`config.mk`:
```
export PLATFORM = asap7
export DESIGN_NAME = rtc_bus_reader
export DESIGN_NICKNAME = d
export VERILOG_FILES = /design/src/rtl/rtc_bus_reader.sv
export SDC_FILE = /design/constraint.sdc
export NUM_CORES = 1
export LEC_CHECK = 0
export ABC_CLOCK_PERIOD_IN_PS = 170
export BUFFER_PORTS_ARGS = -buffer_cell BUFx4_ASAP7_75t_R
export CAP_MARGIN = 40
export CORE_ASPECT_RATIO = 0.6
export CORE_UTILIZATION = 50
export CORNER = BC
export CTS_CLUSTER_SIZE = 25
export DETAILED_ROUTE_END_ITERATION = 10
export PLACE_DENSITY = 0.78
export SKIP_CTS_REPAIR_TIMING = 1
export SLEW_MARGIN = 40
export SYNTH_ARGS = -nofsm -noshare
export SYNTH_HDL_FRONTEND = slang
export SYNTH_SLANG_ARGS = --single-unit
```
`constraint.sdc`:
```
# times in ps, capacitances in fF
create_clock -name clk -period 170 [get_ports clk]
set_clock_uncertainty 5 [all_clocks]
set_input_delay 8.5 -clock clk [delete_from_list [all_inputs] [get_ports clk]]
set_output_delay 8.5 -clock clk [all_outputs]
set_load 1 [all_outputs]
```
`src/rtl/rtc_bus_reader.sv`:
```
`timescale 1ns/1ps
// -----------------------------------------------------------------------------
// rtc_bus_reader
// -----------------------------------------------------------------------------
// Read-cycle controller for the RTC's multiplexed 8-bit address/data bus.
//
// A complete read has two halves:
// - Address half: the address is driven onto the bus and strobed with WR while
//   AD is low.
// - Data half: after a bus turnaround, RD is strobed while AD is high. The
//   byte the RTC returns is sampled on the edge that ends the RD strobe.
//
// Every phase has a programmable length in clock cycles.
//
// Ports
//   clk      system clock, rising edge
//   rst_n    asynchronous active-low reset
//   start    read request, only looked at while idle
//   addr     RTC register address, captured when start is accepted
//   bus_in   read-back of RTC_BUS
//   bus_out  address for the tristate buffer data input
//   bus_oe   tristate buffer enable (1 = drive RTC_BUS)
//   cs_n     RTC chip select, active-low
//   ad_n     0 = address phase, 1 = data phase
//   wr_n     RTC write strobe, active-low
//   rd_n     RTC read strobe, active-low
//   rd_data  last byte read; holds between reads, cleared by reset
//   busy     high whenever a transaction is in progress (incl. DONE)
//   done     one-cycle pulse, rd_data valid in the same cycle
//
// Parameters (cycles, each 1..255)
//   T_SU  setup before each strobe
//   T_PW  WR / RD strobe width
//   T_HD  hold after each strobe
//   T_TA  turnaround with bus released and CS high
// -----------------------------------------------------------------------------
module rtc_bus_reader #(
    parameter int T_SU = 2,
    parameter int T_PW = 4,
    parameter int T_HD = 2,
    parameter int T_TA = 2
) (
    input  logic       clk,
    input  logic       rst_n,
    input  logic       start,
    input  logic [7:0] addr,
    input  logic [7:0] bus_in,
    output logic [7:0] bus_out,
    output logic       bus_oe,
    output logic       cs_n,
    output logic       ad_n,
    output logic       wr_n,
    output logic       rd_n,
    output logic [7:0] rd_data,
    output logic       busy,
    output logic       done
);

    // Phase counters are loaded with length-1 so that a phase ends on the
    // edge where the counter reads zero.
    localparam logic [7:0] SU_M1 = 8'(T_SU - 1);
    localparam logic [7:0] PW_M1 = 8'(T_PW - 1);
    localparam logic [7:0] HD_M1 = 8'(T_HD - 1);
    localparam logic [7:0] TA_M1 = 8'(T_TA - 1);

    typedef enum logic [3:0] {
        S_IDLE,
        S_A_SU,
        S_A_WR,
        S_A_HD,
        S_TURN,
        S_D_SU,
        S_D_RD,
        S_D_HD,
        S_DONE
    } state_t;

    state_t     state_reg,   state_next;
    logic [7:0] cnt_reg,     cnt_next;
    logic [7:0] bus_out_reg, bus_out_next;
    logic [7:0] rd_data_reg, rd_data_next;
    logic       bus_oe_reg,  bus_oe_next;
    logic       cs_n_reg,    cs_n_next;
    logic       ad_n_reg,    ad_n_next;
    logic       wr_n_reg,    wr_n_next;
    logic       rd_n_reg,    rd_n_next;
    logic       busy_reg,    busy_next;
    logic       done_reg,    done_next;

    logic       phase_end;

    assign phase_end = (cnt_reg == 8'd0);

    // Next state and phase counter
    always_comb begin
        state_next = state_reg;
        cnt_next   = cnt_reg;
        case (state_reg)
            S_IDLE: begin
                if (start) begin
                    state_next = S_A_SU;
                    cnt_next   = SU_M1;
                end
            end
            S_A_SU: begin
                if (phase_end) begin
                    state_next = S_A_WR;
                    cnt_next   = PW_M1;
                end else begin
                    cnt_next = cnt_reg - 8'd1;
                end
            end
            S_A_WR: begin
                if (phase_end) begin
                    state_next = S_A_HD;
                    cnt_next   = HD_M1;
                end else begin
                    cnt_next = cnt_reg - 8'd1;
                end
            end
            S_A_HD: begin
                if (phase_end) begin
                    state_next = S_TURN;
                    cnt_next   = TA_M1;
                end else begin
                    cnt_next = cnt_reg - 8'd1;
                end
            end
            S_TURN: begin
                if (phase_end) begin
                    state_next = S_D_SU;
                    cnt_next   = SU_M1;
                end else begin
                    cnt_next = cnt_reg - 8'd1;
                end
            end
            S_D_SU: begin
                if (phase_end) begin
                    state_next = S_D_RD;
                    cnt_next   = PW_M1;
                end else begin
                    cnt_next = cnt_reg - 8'd1;
                end
            end
            S_D_RD: begin
                if (phase_end) begin
                    state_next = S_D_HD;
                    cnt_next   = HD_M1;
                end else begin
                    cnt_next = cnt_reg - 8'd1;
                end
            end
            S_D_HD: begin
                if (phase_end) begin
                    state_next = S_DONE;
                    cnt_next   = 8'd0;
                end else begin
                    cnt_next = cnt_reg - 8'd1;
                end
            end
            S_DONE: begin
                // start is deliberately not looked at here: a request during
                // DONE is dropped, which guarantees one IDLE cycle between reads.
                state_next = S_IDLE;
                cnt_next   = 8'd0;
            end
            default: begin
                state_next = S_IDLE;
                cnt_next   = 8'd0;
            end
        endcase
    end

    // Output levels are decoded from the state being entered, so every
    // output register changes on the same edge as the state register.
    always_comb begin
        bus_oe_next = (state_next == S_A_SU) || (state_next == S_A_WR) ||
                      (state_next == S_A_HD);
        ad_n_next   = !bus_oe_next;
        cs_n_next   = (state_next == S_IDLE) || (state_next == S_TURN) ||
                      (state_next == S_DONE);
        wr_n_next   = (state_next != S_A_WR);
        rd_n_next   = (state_next != S_D_RD);
        busy_next   = (state_next != S_IDLE);
        done_next   = (state_next == S_DONE);

        // bus_out doubles as the latched address; it is loaded only when a
        // request is accepted and otherwise keeps its value.
        bus_out_next = bus_out_reg;
        if ((state_reg == S_IDLE) && start) begin
            bus_out_next = addr;
        end

        // Sample on the edge that ends the RD strobe.
        rd_data_next = rd_data_reg;
        if ((state_reg == S_D_RD) && phase_end) begin
            rd_data_next = bus_in;
        end
    end

    always_ff @(posedge clk or negedge rst_n) begin
        if (!rst_n) begin
            state_reg   <= S_IDLE;
            cnt_reg     <= 8'd0;
            bus_out_reg <= 8'd0;
            rd_data_reg <= 8'd0;
            bus_oe_reg  <= 1'b0;
            cs_n_reg    <= 1'b1;
            ad_n_reg    <= 1'b1;
            wr_n_reg    <= 1'b1;
            rd_n_reg    <= 1'b1;
            busy_reg    <= 1'b0;
            done_reg    <= 1'b0;
        end else begin
            state_reg   <= state_next;
            cnt_reg     <= cnt_next;
            bus_out_reg <= bus_out_next;
            rd_data_reg <= rd_data_next;
            bus_oe_reg  <= bus_oe_next;
            cs_n_reg    <= cs_n_next;
            ad_n_reg    <= ad_n_next;
            wr_n_reg    <= wr_n_next;
            rd_n_reg    <= rd_n_next;
            busy_reg    <= busy_next;
            done_reg    <= done_next;
        end
    end

    assign bus_out = bus_out_reg;
    assign bus_oe  = bus_oe_reg;
    assign cs_n    = cs_n_reg;
    assign ad_n    = ad_n_reg;
    assign wr_n    = wr_n_reg;
    assign rd_n    = rd_n_reg;
    assign rd_data = rd_data_reg;
    assign busy    = busy_reg;
    assign done    = done_reg;

endmodule

```
After elaboration in Yosys (flattened, before gate mapping). Index checks and enable logic that the tools add are counted.

Logic and storage cells: 54. Register bits: 35. Input port bits: 19.

Eq/ne operators: 15. Muxes and demuxes: 14. Reduce and logical (&&, ||, !) cells: 13. Add/sub/neg operators: 1.

Operator list (count): two-way mux 4 bit (8); two-way mux 8 bit (4); one-hot mux 4 bit (8 select lines) (1); one-hot mux 8 bit (4 select lines) (1); == test 4 x 3 -> 1 bit (second input constant) (5); == test 4 x 2 -> 1 bit (second input constant) (4); == test 4 x 1 -> 1 bit (second input constant) (2); logical NOT 4 bit (2); logical NOT 8 bit (1); subtractor 8 x 1 -> 8 bit (second input constant) (1); == test 4 bit (second input constant) (1); logical OR 1 bit (4); inequality test 4 x 2 -> 1 bit (second input constant) (1); inequality test 4 x 3 -> 1 bit (second input constant) (1); nonzero test 4 bit (1); OR reduction 4 bit (1); logical AND 1 bit (2); inequality test 2 bit (second input constant) (1); OR reduction 2 bit (1); logical NOT 1 bit (1).

Depth between registers and ports, before layout. Gate-level depths: netlist of run 1.

Depth after elaboration: 7. Mapped depth: 7. Mapped depth without buffers: 4.

Worst setup path before layout of run 1. OpenSTA, ideal clock, no wires.

Path kind: reg-to-reg. Start point: reg cnt_reg[5]. End point: reg cs_n_reg, in the netlist cs_n. Slack: -2.9 ps. Data required time: 150.3 ps. Cell stages (with the launch flop): 6. Period minus slack after synthesis: 172.9 ps. Buffers on the path: 1. Arrival: 153.1 ps. Cells stage by stage: DFFASRHQNx1 > AND5x2 > NAND2x2 > AO221x1 > BUFx6f > NOR2x2.

Cells in the longest elaborated chain, start to end: 6. Elaborated cells on any way between the ends: 14. Those cells by class: eq/ne (2); mux (8); reduce/logical (4).

RTL lines: start: declaration (line 79) `logic [7:0] cnt_reg, cnt_next;`; start signal: assignment (line 216) `cnt_reg <= cnt_next;`; logical NOT 8 bit (*) (line 92) `assign phase_end = (cnt_reg == 8'd0);`; two-way mux 4 bit (tied with other cells) (line 154) `if (phase_end) begin`; one-hot mux 4 bit (8 select lines) (*) (line 98) `case (state_reg)`; net state_next[0] (line 78) `state_t state_reg, state_next;`; == test 4 x 3 -> 1 bit / logical NOT 4 bit (equally long branches) (line 180) `cs_n_next = (state_next == S_IDLE) || (state_next == S_TURN) ||`; logical OR 1 bit (line 180); logical OR 1 bit (*) (line 180); net cs_n_next (line 83) `logic cs_n_reg, cs_n_next;`; end signal: assignment (line 220) `cs_n_reg <= cs_n_next;`; end: declaration (line 83).

Mark *: on every way through the listed nets, which the timed path passes. The rest lies on a longest branch. A chain may end at the register's enable or synchronous reset.

Worst setup path in the final report of run 1.
Start point: reg cnt_reg[4]. End point: reg cnt_reg[6].

Cells in the longest elaborated chain, start to end: 3. Elaborated cells on any way between the ends: 6. Those cells by class: add/sub (1); mux (4); reduce/logical (1).

RTL lines (line): subtractor 8 x 1 -> 8 bit / logical NOT 8 bit (equally long branches); two-way mux 8 bit, on equally long branches; one-hot mux 8 bit (4 select lines) (*) (98).

Mark *: on every way between the ends. The rest lies on a longest branch, timed or not.

==> flow_metrics.tcl, run 1 <==
set metrics [dict create \
    chipWidth_um 11.25 \
    wl_m3_um 235 \
    grt-busiest-layer "M2" \
    global_route.usage.m4_pct 3.763 \
    routabilityCongestion 0.5546 \
    post-route-util_pct 75.29 \
    detailedRoute.firstPassIterationCount 4 \
    ctsRootBufferMaster "BUFx2_ASAP7_75t_R" \
    slew_headroom_pct 60.71 \
    power_per_cell_area_mw_per_mm2 46740 \
    antenna_cells 0 \
    grt_util_all_layers_pct 7.113 \
    wl_um 514 \
    element_type_at_the_critical_path_start "flip-flop" \
    final.min_clock_period_ps 170.4 \
    dp_hpwl_um 361.7 \
    fin_crit_share_pct 100.2 \
    preCtsSetupSlack_ps -0.09824 \
    netlist_area_um2 25.69 \
    ys_ff_latch 34 \
    timing.setup.critical_path_class "flip-flop to flip-flop" \
    final_max_slew_viol_count 0 \
    overflow 0 \
    port-buffer-count 41 \
    layout.cells.most_common_list "41 x BUFx4_ASAP7_75t_R, 36 x INVx1_ASAP7_75t_R, 34 x DFFASRHQNx1_ASAP7_75t_R, 34 x TIEHIx1_ASAP7_75t_R, 34 x BUFx2_ASAP7_75t_R" \
    wire_length_of_the_first_global_routing_pass_um 775 \
    cts.clk_slew.worst_paths_ps 23 \
    timing.fmax_mhz 5870 \
    floorplan.initialDensity_pct 51.82 \
    clkLatencyLatePin_ps 38 \
    maxCapViolCount 0 \
    hp-class "input port to flip-flop" \
    layout-area-overhead-vs-synth_pct 45.29 \
    grt.m3_usage_pct 11.97 \
    design.final.nets 324 \
    synth.yosys.seq_area_share_pct 50.17 \
    drive_above_1_share_pct 44.77 \
    vdd_ir_drop_max_v 0.01582 \
    post_synth_inst_count 176 \
    fp.dieH_um 7.552 \
    rows 20 \
    total_m4_wirelength_after_detailed_routing_um 56 \
    overall_die_area_um2 84.98 \
    critical_path.endpoint_type "flip-flop" \
    fp.coreArea_um2 49.57 \
    cts_tree "built" \
    worst-endpoint-required_ps 189 \
    antenna_violating_nets_post_route 0 \
    numClockSinks 34 \
    rsz_0062_raised_after_global_routing "true" \
    globalRoutem2Util_pct 17.20 \
    dr.first_iter.drc_count 55 \
    outcome "finished with violations" \
    yosys_warnings 1 \
    layout_setup_ws_ps -0.3650 \
    layout.filler_cells 248 \
    clock_tree.htree_level_count 2 \
    worstPathMaxFanout 5 \
    detail_route.wl_per_cell_um 1.486 \
    vias_per_cell 5.861 \
    clock_buffer_depth 2 \
    post_synth_num_cell_types 33 \
    timing.critical_path.arrival_ps 190 \
    grt_start_max_net_pins 35 \
    remaining_drc_errors 0 \
    vias 2028 \
    cts_buffers 5 \
    worst-slew-pin-transition_ps 125.7 \
    power.leakage_nw 20.43 \
    total_power_mw 1.745 \
    grt_pass1_vias 1702 \
    routedLengthm2_um 201 \
    number_of_hold_slack_violations_in_the_final_timing_report 0 \
    mostFrequentLayoutCell "BUFx4_ASAP7_75t_R" \
    failed_checks "setup timing" \
    synth.avg_cell_area_um2 0.1460 \
    num_io_pins 42 \
    final-setup-viol-count 1 \
]
synth_stat cells:
master | count | share of area [%]
BUFx4f_ASAP7_75t_R | 1 | 0.45
AND2x2_ASAP7_75t_R | 5 | 1.7
NOR2x2_ASAP7_75t_R | 1 | 0.57
AND5x1_ASAP7_75t_R | 1 | 0.45
AOI211x1_ASAP7_75t_R | 1 | 0.68
AO221x1_ASAP7_75t_R | 1 | 0.57
AND3x1_ASAP7_75t_R | 10 | 3.4
AO21x2_ASAP7_75t_R | 2 | 0.79
BUFx2_ASAP7_75t_R | 2 | 0.57
AND4x2_ASAP7_75t_R | 3 | 1.4
OR2x2_ASAP7_75t_R | 1 | 0.34
OR3x1_ASAP7_75t_R | 2 | 0.68
DFFASRHQNx1_ASAP7_75t_R | 34 | 50
NAND3x1_ASAP7_75t_R | 4 | 2.5
OA21x2_ASAP7_75t_R | 6 | 2.4
NOR2x1_ASAP7_75t_R | 8 | 2.7
AND5x2_ASAP7_75t_R | 1 | 1.1
OR4x1_ASAP7_75t_R | 1 | 0.40
TIEHIx1_ASAP7_75t_R | 1 | 0.17
OA211x2_ASAP7_75t_R | 1 | 0.45
AO32x1_ASAP7_75t_R | 6 | 2.7
INVx1_ASAP7_75t_R | 36 | 6.1
BUFx3_ASAP7_75t_R | 1 | 0.34
NAND2x1_ASAP7_75t_R | 9 | 3.1
XNOR2x2_ASAP7_75t_R | 1 | 0.62
BUFx6f_ASAP7_75t_R | 5 | 2.8
OR5x1_ASAP7_75t_R | 1 | 0.45
AO21x1_ASAP7_75t_R | 21 | 7.2
AND2x4_ASAP7_75t_R | 3 | 1.7
AND4x1_ASAP7_75t_R | 3 | 1.2
INVx2_ASAP7_75t_R | 1 | 0.23
AO31x2_ASAP7_75t_R | 1 | 0.91
NAND2x2_ASAP7_75t_R | 2 | 1.1
where the power goes:
group | internal [mW] | switching (mW)
clock | 0.113 | 0.0975
combinational | 0.575 | 0.435
sequential | 0.451 | 0.0729
final cells by class:
| type | instances | area [µm²] | share of cell area, % |
|---|---|---|---|
| timing repair buffer | 98 | 9.054 | 24.26 |
| inverter | 37 | 1.633 | 4.375 |
| tap | 40 | 1.166 | 3.125 |
| clock buffer | 8 | 0.8456 | 2.266 |
| multi-input combinational | 95 | 10.25 | 27.46 |
| tie | 34 | 1.487 | 3.984 |
| sequential | 34 | 12.89 | 34.53 |
worst max-delay path, stage by stage (launching register included):
cell and delay, ps:
DFFASRHQNx1_ASAP7_75t_R 56, BUFx3_ASAP7_75t_R 19, AND5x2_ASAP7_75t_R 34, AND3x1_ASAP7_75t_R 24
AO32x1_ASAP7_75t_R 19
metal layers:
metal  part of all wire (%)  vias up
M7                        0        -
M6                        0        0
M5                      3.9        0
M4                       11       26
M3                       46      134
M2                       39     1069
M1                        -      799
metrics by stage:
step | setup TNS (ps) | instances | area, µm² | hold WS, ps
after floorplan | 0 | 209 | 27.13 | -22.29
after global placement | 0 | 300 | 33.30 | 15.94
after detailed placement | -0.09824 | 300 | 33.30 | 16.07
after CTS | -14.52 | 308 | 34.15 | -25.27
after global routing | -4.584 | 346 | 37.32 | 0.1691
final | -0.3650 | 346 | 37.32 | 1.937
worst paths after layout:
kind | from | to | slack (ps) | cells past startpoint
min reg2reg | rd_data[4]$_DFFE_PN0P_ | rd_data[4]$_DFFE_PN0P_ | 43 | 2
max reg2reg | cnt_reg[4]$_DFFE_PN0P_ | cnt_reg[6]$_DFFE_PN0P_ | -0.4 | 4
max in group asynchronous | rst_n | cs_n$_DFF_PN1_ | 94 | 3
min in group asynchronous | rst_n | cnt_reg[1]$_DFFE_PN0P_ | 4 | 3
min | bus_in[2] | rd_data[2]$_DFFE_PN0P_ | 2 | 4
max | cnt_reg[4]$_DFFE_PN0P_ | cnt_reg[6]$_DFFE_PN0P_ | -0.4 | 4
cell families after synthesis:
family,count (synthesis),synth area share [%]
other,1,0.1703
AOI/OAI and AO/OA,39,15.66
DFF,34,50.17
xor gates and xnor gates,1,0.6243
buffers and inverters,46,10.56
and+or+nand+nor,55,22.81
No activity file was read; power rests on OpenSTA's default activity.
==> run 2: changes to the inputs <==
--- a/config.mk
+++ b/config.mk
@@ -8,7 +8,6 @@
 export ABC_CLOCK_PERIOD_IN_PS = 170
 export BUFFER_PORTS_ARGS = -buffer_cell BUFx4_ASAP7_75t_R
 export CAP_MARGIN = 40
-export CORE_ASPECT_RATIO = 0.6
 export CORE_UTILIZATION = 50
 export CORNER = BC
 export CTS_CLUSTER_SIZE = 25
==> run 2 against run 1 <==
Against the previous run: the run still ends with setup timing unresolved; flip-flop and latch count unchanged; routed wire length is 5.6% higher; sequential power is 4% higher; clock power down 20%; worst hold slack better by 0.084 ps; via count grew 1.9%; worst setup slack got worse by 1.0 ps; critical path type unchanged.
==> flow_metrics.tcl, run 2 (synthesis gave the netlist of run 1 again) <==
set metrics [dict create \
    outcome "finished with violations" \
    failed_checks "setup timing" \
    fp.coreArea_um2 50.04 \
    fin_cells 361 \
    routabilityCongestion 0.5337 \
    antenna_cells 0 \
    timing.setup.critical_path_class "flip-flop to flip-flop" \
    cts_tree "built" \
    final_max_slew_viol_count 0 \
    final-setup-viol-count 4 \
    vias 2066 \
    place.detailed.instances 311 \
    vdd_ir_drop_max_v 0.009973 \
    maxCapViolCount 0 \
    layout-area-overhead-vs-synth_pct 46.93 \
    rsz_0062_raised_after_global_routing "true" \
    port-buffer-count 41 \
    detailedRoute.firstPassIterationCount 3 \
    worstPathMaxFanout 9 \
    rows 26 \
    wire_length_of_the_first_global_routing_pass_um 784 \
    vias_per_cell 5.723 \
    clock_tree.htree_level_count 2 \
    layout.cells.most_common_list "41 x BUFx4_ASAP7_75t_R, 36 x INVx1_ASAP7_75t_R, 34 x DFFASRHQNx1_ASAP7_75t_R, 34 x TIEHIx1_ASAP7_75t_R, 34 x BUFx2_ASAP7_75t_R" \
    num_io_pins 42 \
    dr.first_iter.drc_count 19 \
    clock_buffer_depth 2 \
    final.hold.worst_slack_ps 2.021 \
    fin_crit_share_pct 100.8 \
    layout_setup_ws_ps -1.381 \
    element_type_at_the_critical_path_start "flip-flop" \
    detail_route.wl_per_cell_um 1.504 \
    worst-endpoint-required_ps 190 \
    final.min_clock_period_ps 171.4 \
    chipWidth_um 9.167 \
    wl_m3_um 303 \
    ctsRootBufferMaster "BUFx2_ASAP7_75t_R" \
    floorplan.initialDensity_pct 51.34 \
    hold_path_startpoint "bus_in[7]" \
    preCtsSetupSlack_ps -4.826 \
    critical_path.endpoint_type "flip-flop" \
    r2r_end "cnt_reg[3]$_DFFE_PN0P_" \
    wl_um 543 \
    layout.filler_cells 226 \
    grt_pass1_vias 1776 \
    slew_headroom_pct 63.39 \
    worstReg2RegStart "cnt_reg[1]$_DFFE_PN0P_" \
    grt_util_all_layers_pct 7.210 \
    numClockSinks 34 \
    worst-slew-pin-transition_ps 117.2 \
    dp_hpwl_um 364.5 \
    antenna_violating_nets_post_route 0 \
    clkLatencyLatePin_ps 37 \
    crit_path_launch "cnt_reg[1]$_DFFE_PN0P_" \
    min_delay_path_depth 4 \
    fp.dieH_um 9.167 \
    timing.critical_path.arrival_ps 191 \
    number_of_hold_slack_violations_in_the_final_timing_report 0 \
    power.leakage_nw 20.44 \
    total_m4_wirelength_after_detailed_routing_um 44 \
    routedLengthm2_um 178 \
    ff2ff_setup_slack_ps -1 \
    min_delay_worst_endpoint "rd_data[7]$_DFFE_PN0P_" \
    cts.clk_slew.worst_paths_ps 23 \
    worst_r2r_path_depth 4 \
    mostFrequentLayoutCell "BUFx4_ASAP7_75t_R" \
    overflow 0 \
    remaining_drc_errors 0 \
    power_per_cell_area_mw_per_mm2 45680 \
    grt_start_max_net_pins 35 \
    hp-class "input port to flip-flop" \
    timing.fmax_mhz 5835 \
    design.final.nets 328 \
    cts_buffers 5 \
    overall_die_area_um2 84.03 \
    drive_above_1_share_pct 44.98 \
]
==> run 2: cell types whose count changed in the layout (fill, tap and decap cells not counted), sizes merged <==
cell	delta
AND2	+1
NAND2	+1
INV	+1
==> run 2: stage by stage <==
stage | TNS, ps | power (mW) | utilization (%) | cell area [µm²]
2_1_floorplan | 0 | 1.202 | - | 27.13
3_3_place_gp | -8.752 | 1.434 | 66.72 | 33.39
3_5_place_dp | -13.61 | 1.449 | 66.72 | 33.39
4_1_cts | -50.21 | 1.613 | 67.95 | 34.00
5_1_grt | -23.26 | 1.778 | 75.44 | 37.75
6_report | -2.633 | 1.724 | 75.44 | 37.75
==> run 2: layer usage <==
| metal | global-route usage, % | share of wire (%) |
|---|---|---|
| M3 | 15.01 | 56 |
| M7 | 0 | 0 |
| M4 | 2.395 | 8.1 |
| M2 | 15.04 | 33 |
| M5 | 2.653 | 3.1 |
| M6 | 0 | 0 |
==> run 2: worst max-delay path by stage <==
stage,end,slack (ps),depth (start not counted)
final,cnt_reg[3]$_DFFE_PN0P_,-1,4
after detailed placement,rd_n$_DFF_PN1_,-5,4
after floorplan,cs_n$_DFF_PN1_,0.7,5
after global placement,rd_n$_DFF_PN1_,-5,4
after global routing,cnt_reg[3]$_DFFE_PN0P_,-4,4
after CTS,rd_n$_DFF_PN1_,-9,4
==> run 2: area by class of cell <==
type | count | area (µm²) | area share [%]
sequential | 34 | 12.89 | 34.14
multi-input combinational | 97 | 10.51 | 27.85
timing repair buffer | 100 | 9.098 | 24.10
inverter | 37 | 1.633 | 4.326
tap | 52 | 1.516 | 4.017
tie | 34 | 1.487 | 3.940
clock buffer | 6 | 0.5395 | 1.429
clock inverter | 1 | 0.07290 | 0.1931
==> run 2: power by group <==
group          switching [mW]  leakage, nW  internal [mW]
clock network          0.0990        0.419         0.0693
registers              0.0928         3.83          0.451
logic                   0.429         16.2          0.583
==> run 2: critical path: stages (launching register included) <==
cell and delay, ps:
DFFASRHQNx1_ASAP7_75t_R 55, AND3x2_ASAP7_75t_R 40, BUFx3_ASAP7_75t_R 20, AND4x2_ASAP7_75t_R 25
AO21x1_ASAP7_75t_R 12
==> run 3: changes to the inputs <==
--- a/config.mk
+++ b/config.mk
@@ -6,13 +6,15 @@
 export NUM_CORES = 1
 export LEC_CHECK = 0
 export ABC_CLOCK_PERIOD_IN_PS = 170
-export BUFFER_PORTS_ARGS = -buffer_cell BUFx4_ASAP7_75t_R
+export BUFFER_PORTS_ARGS = -buffer_cell BUFx3_ASAP7_75t_R
 export CAP_MARGIN = 40
-export CORE_UTILIZATION = 50
+export CELL_PAD_IN_SITES_DETAIL_PLACEMENT = 0
+export CELL_PAD_IN_SITES_GLOBAL_PLACEMENT = 1
+export CORE_UTILIZATION = 39
 export CORNER = BC
 export CTS_CLUSTER_SIZE = 25
 export DETAILED_ROUTE_END_ITERATION = 10
-export PLACE_DENSITY = 0.78
+export PLACE_DENSITY_LB_ADDON = 0.1
 export SKIP_CTS_REPAIR_TIMING = 1
 export SLEW_MARGIN = 40
 export SYNTH_ARGS = -nofsm -noshare
==> run 3 against run 2 <==
Against the previous run: the flow still finishes with violations (setup timing); via count down 1.8%; worst setup slack worse by 0.49 ps; combinational power down 7%; sequential power down 2%; register-to-register slack about the same; worst hold slack better by 4.1 ps; die area up 22%; non-clock buffer count up 16; clock power up 28%; critical endpoint is now state_reg[2]$_DFF_PN0_.
==> flow_metrics.tcl, run 3 (synthesis gave the netlist of run 1 again) <==
set metrics [dict create \
    hp-class "input port to flip-flop" \
    antenna_cells 0 \
    slew_headroom_pct 65.38 \
    numClockSinks 34 \
    final_max_slew_viol_count 0 \
    outcome "finished with violations" \
    element_type_at_the_critical_path_start "flip-flop" \
    grt.m3_usage_pct 11.39 \
    timing.setup.critical_path_class "flip-flop to flip-flop" \
    wire_length_of_the_first_global_routing_pass_um 783 \
    clkLatencyLatePin_ps 38 \
    globalRoutem2Util_pct 13.37 \
    cts_buffers 5 \
    drive_above_1_share_pct 47.53 \
    vias_per_cell 5.312 \
    port-buffer-count 41 \
    layout-area-overhead-vs-synth_pct 48.52 \
    timing.critical_path.arrival_ps 193 \
    cts.clk_slew.worst_paths_ps 24 \
    r2r_end "state_reg[2]$_DFF_PN0_" \
    dp_hpwl_um 361.5 \
    cts_tree "built" \
    kind_of_cell_with_the_highest_combined_delay_on_the_critical_path "simple AND/OR/NAND/NOR gates" \
    detail_route.wl_per_cell_um 1.380 \
    global_route.usage.m4_pct 2.433 \
    critical_path.endpoint_type "flip-flop" \
    crit_path_launch "cnt_reg[7]$_DFFE_PN0P_" \
    worst-endpoint-required_ps 191 \
    clock_tree.htree_level_count 2 \
    total_m4_wirelength_after_detailed_routing_um 36 \
    power.leakage_nw 20.47 \
    timing.fmax_mhz 5818 \
    final.hold.worst_slack_ps 6.156 \
    cp.buffers_inverters 1 \
    fp.coreArea_um2 63.00 \
    critical_path_s_slowest_cell "DFFASRHQNx1_ASAP7_75t_R" \
    min_delay_path_depth 5 \
    overall_die_area_um2 102.3 \
    grt-busiest-layer "M2" \
    number_of_hold_slack_violations_in_the_final_timing_report 0 \
    fp.dieH_um 10.12 \
    design.final.nets 342 \
    routedLengthm2_um 207 \
    worstReg2RegStart "cnt_reg[7]$_DFFE_PN0P_" \
    worst-slew-pin-transition_ps 110.8 \
    mostFrequentLayoutCell "BUFx3_ASAP7_75t_R" \
    chipWidth_um 10.12 \
    worst_r2r_path_depth 5 \
    dr.first_iter.drc_count 27 \
    clock_buffer_depth 2 \
    crit_end "state_reg[2]$_DFF_PN0_" \
    overflow 0 \
    fin_tns_setup_ps -1.871 \
    cell_chain_critical_path "BUFx3 > NAND3x1 > OR5x1 > XNOR2x2 > AND2x2" \
    critical_path.max_stage_delay_ps 51 \
    failed_checks "setup timing" \
    ff2ff_setup_slack_ps -2 \
    grt_start_max_net_pins 35 \
    floorplan.initialDensity_pct 40.78 \
    wl_um 527 \
    worstPathMaxFanout 4 \
    remaining_drc_errors 0 \
    vias 2029 \
    grt_pass1_vias 1779 \
    detailedRoute.firstPassIterationCount 3 \
    rsz_0062_raised_after_global_routing "true" \
    power_per_cell_area_mw_per_mm2 44300 \
    fin_crit_share_pct 101.1 \
    grt_util_all_layers_pct 6.106 \
    routabilityCongestion 0.5184 \
    layout_setup_ws_ps -1.871 \
    final.min_clock_period_ps 171.9 \
    antenna_violating_nets_post_route 0 \
    vdd_ir_drop_max_v 0.008360 \
    final-setup-viol-count 1 \
    rows 29 \
    wl_m3_um 250 \
    critical_path_depth 5 \
    layout.cells.most_common_list "68 x BUFx3_ASAP7_75t_R, 52 x BUFx2_ASAP7_75t_R, 36 x INVx1_ASAP7_75t_R" \
    ctsRootBufferMaster "BUFx2_ASAP7_75t_R" \
    num_io_pins 42 \
    maxCapViolCount 0 \
]
-- run 3: cell count changes in the layout (fill, tap and decap cells not counted), moves of 2 or more --
cell and change:
BUFx6f_ASAP7_75t_R -2, BUFx3_ASAP7_75t_R +41, BUFx2_ASAP7_75t_R +18, BUFx4_ASAP7_75t_R -41
-- run 3: final cells by class --
type                            count  area [µm²]
Multi-Input combinational cell     95       10.07
Clock buffer                        7      0.7727
Tap cell                           58       1.691
Timing Repair Buffer              116       9.521
Tie cell                           34       1.487
Fill cell                         377       24.84
Clock inverter                      1     0.08748
Sequential cell                    34       12.89
Inverter                           37       1.633
-- run 3: power breakdown --
part           internal [mW]  switching, mW  total (mW)  leakage (nW)
Combinational          0.530          0.414       0.944          16.0
Clock                  0.109          0.106       0.215         0.663
Sequential             0.451         0.0801       0.531          3.83
Total                   1.09          0.600        1.69          20.5
-- run 3: through the flow --
stage,power [mW],util (%),instance area (µm²),setup slack (ps),instances
final,1.690,60.56,38.16,-1.871,382
after detailed placement,1.446,53.02,33.40,0.9235,322
after global routing,1.759,60.56,38.16,-4.231,382
after floorplan,1.202,-,27.13,0.6704,209
after CTS,1.659,54.39,34.26,-2.575,330
after global placement,1.445,53.02,33.40,2.198,322
-- run 3: worst min path at each step --
stage	slack (ps)	end	startpoint
floorplan	-22	ad_n$_DFF_PN1_	rst_n
detailed placement	15	rd_data[5]$_DFFE_PN0P_	rst_n
global placement	15	cnt_reg[5]$_DFFE_PN0P_	rst_n
finish	6	rd_data[7]$_DFFE_PN0P_	bus_in[7]
global route	5	busy$_DFF_PN0_	start
CTS	-29	rd_data[5]$_DFFE_PN0P_	rst_n
-- run 3: per-layer routing --
| metal | up-vias | share of wire [%] |
|---|---|---|
| M7 | - | 0 |
| M6 | 0 | 0 |
| M5 | 0 | 6.1 |
| M4 | 33 | 6.8 |
| M3 | 82 | 47 |
| M2 | 1079 | 39 |
| M1 | 835 | - |
-- run 3: tightest hold or removal path: cells and delay by family --
kind / cells / cell delay, ps
AOI/OAI and AO/OA: 1 / 12
buffers and inverters: 3 / 33
and+or+nand+nor: 1 / 10
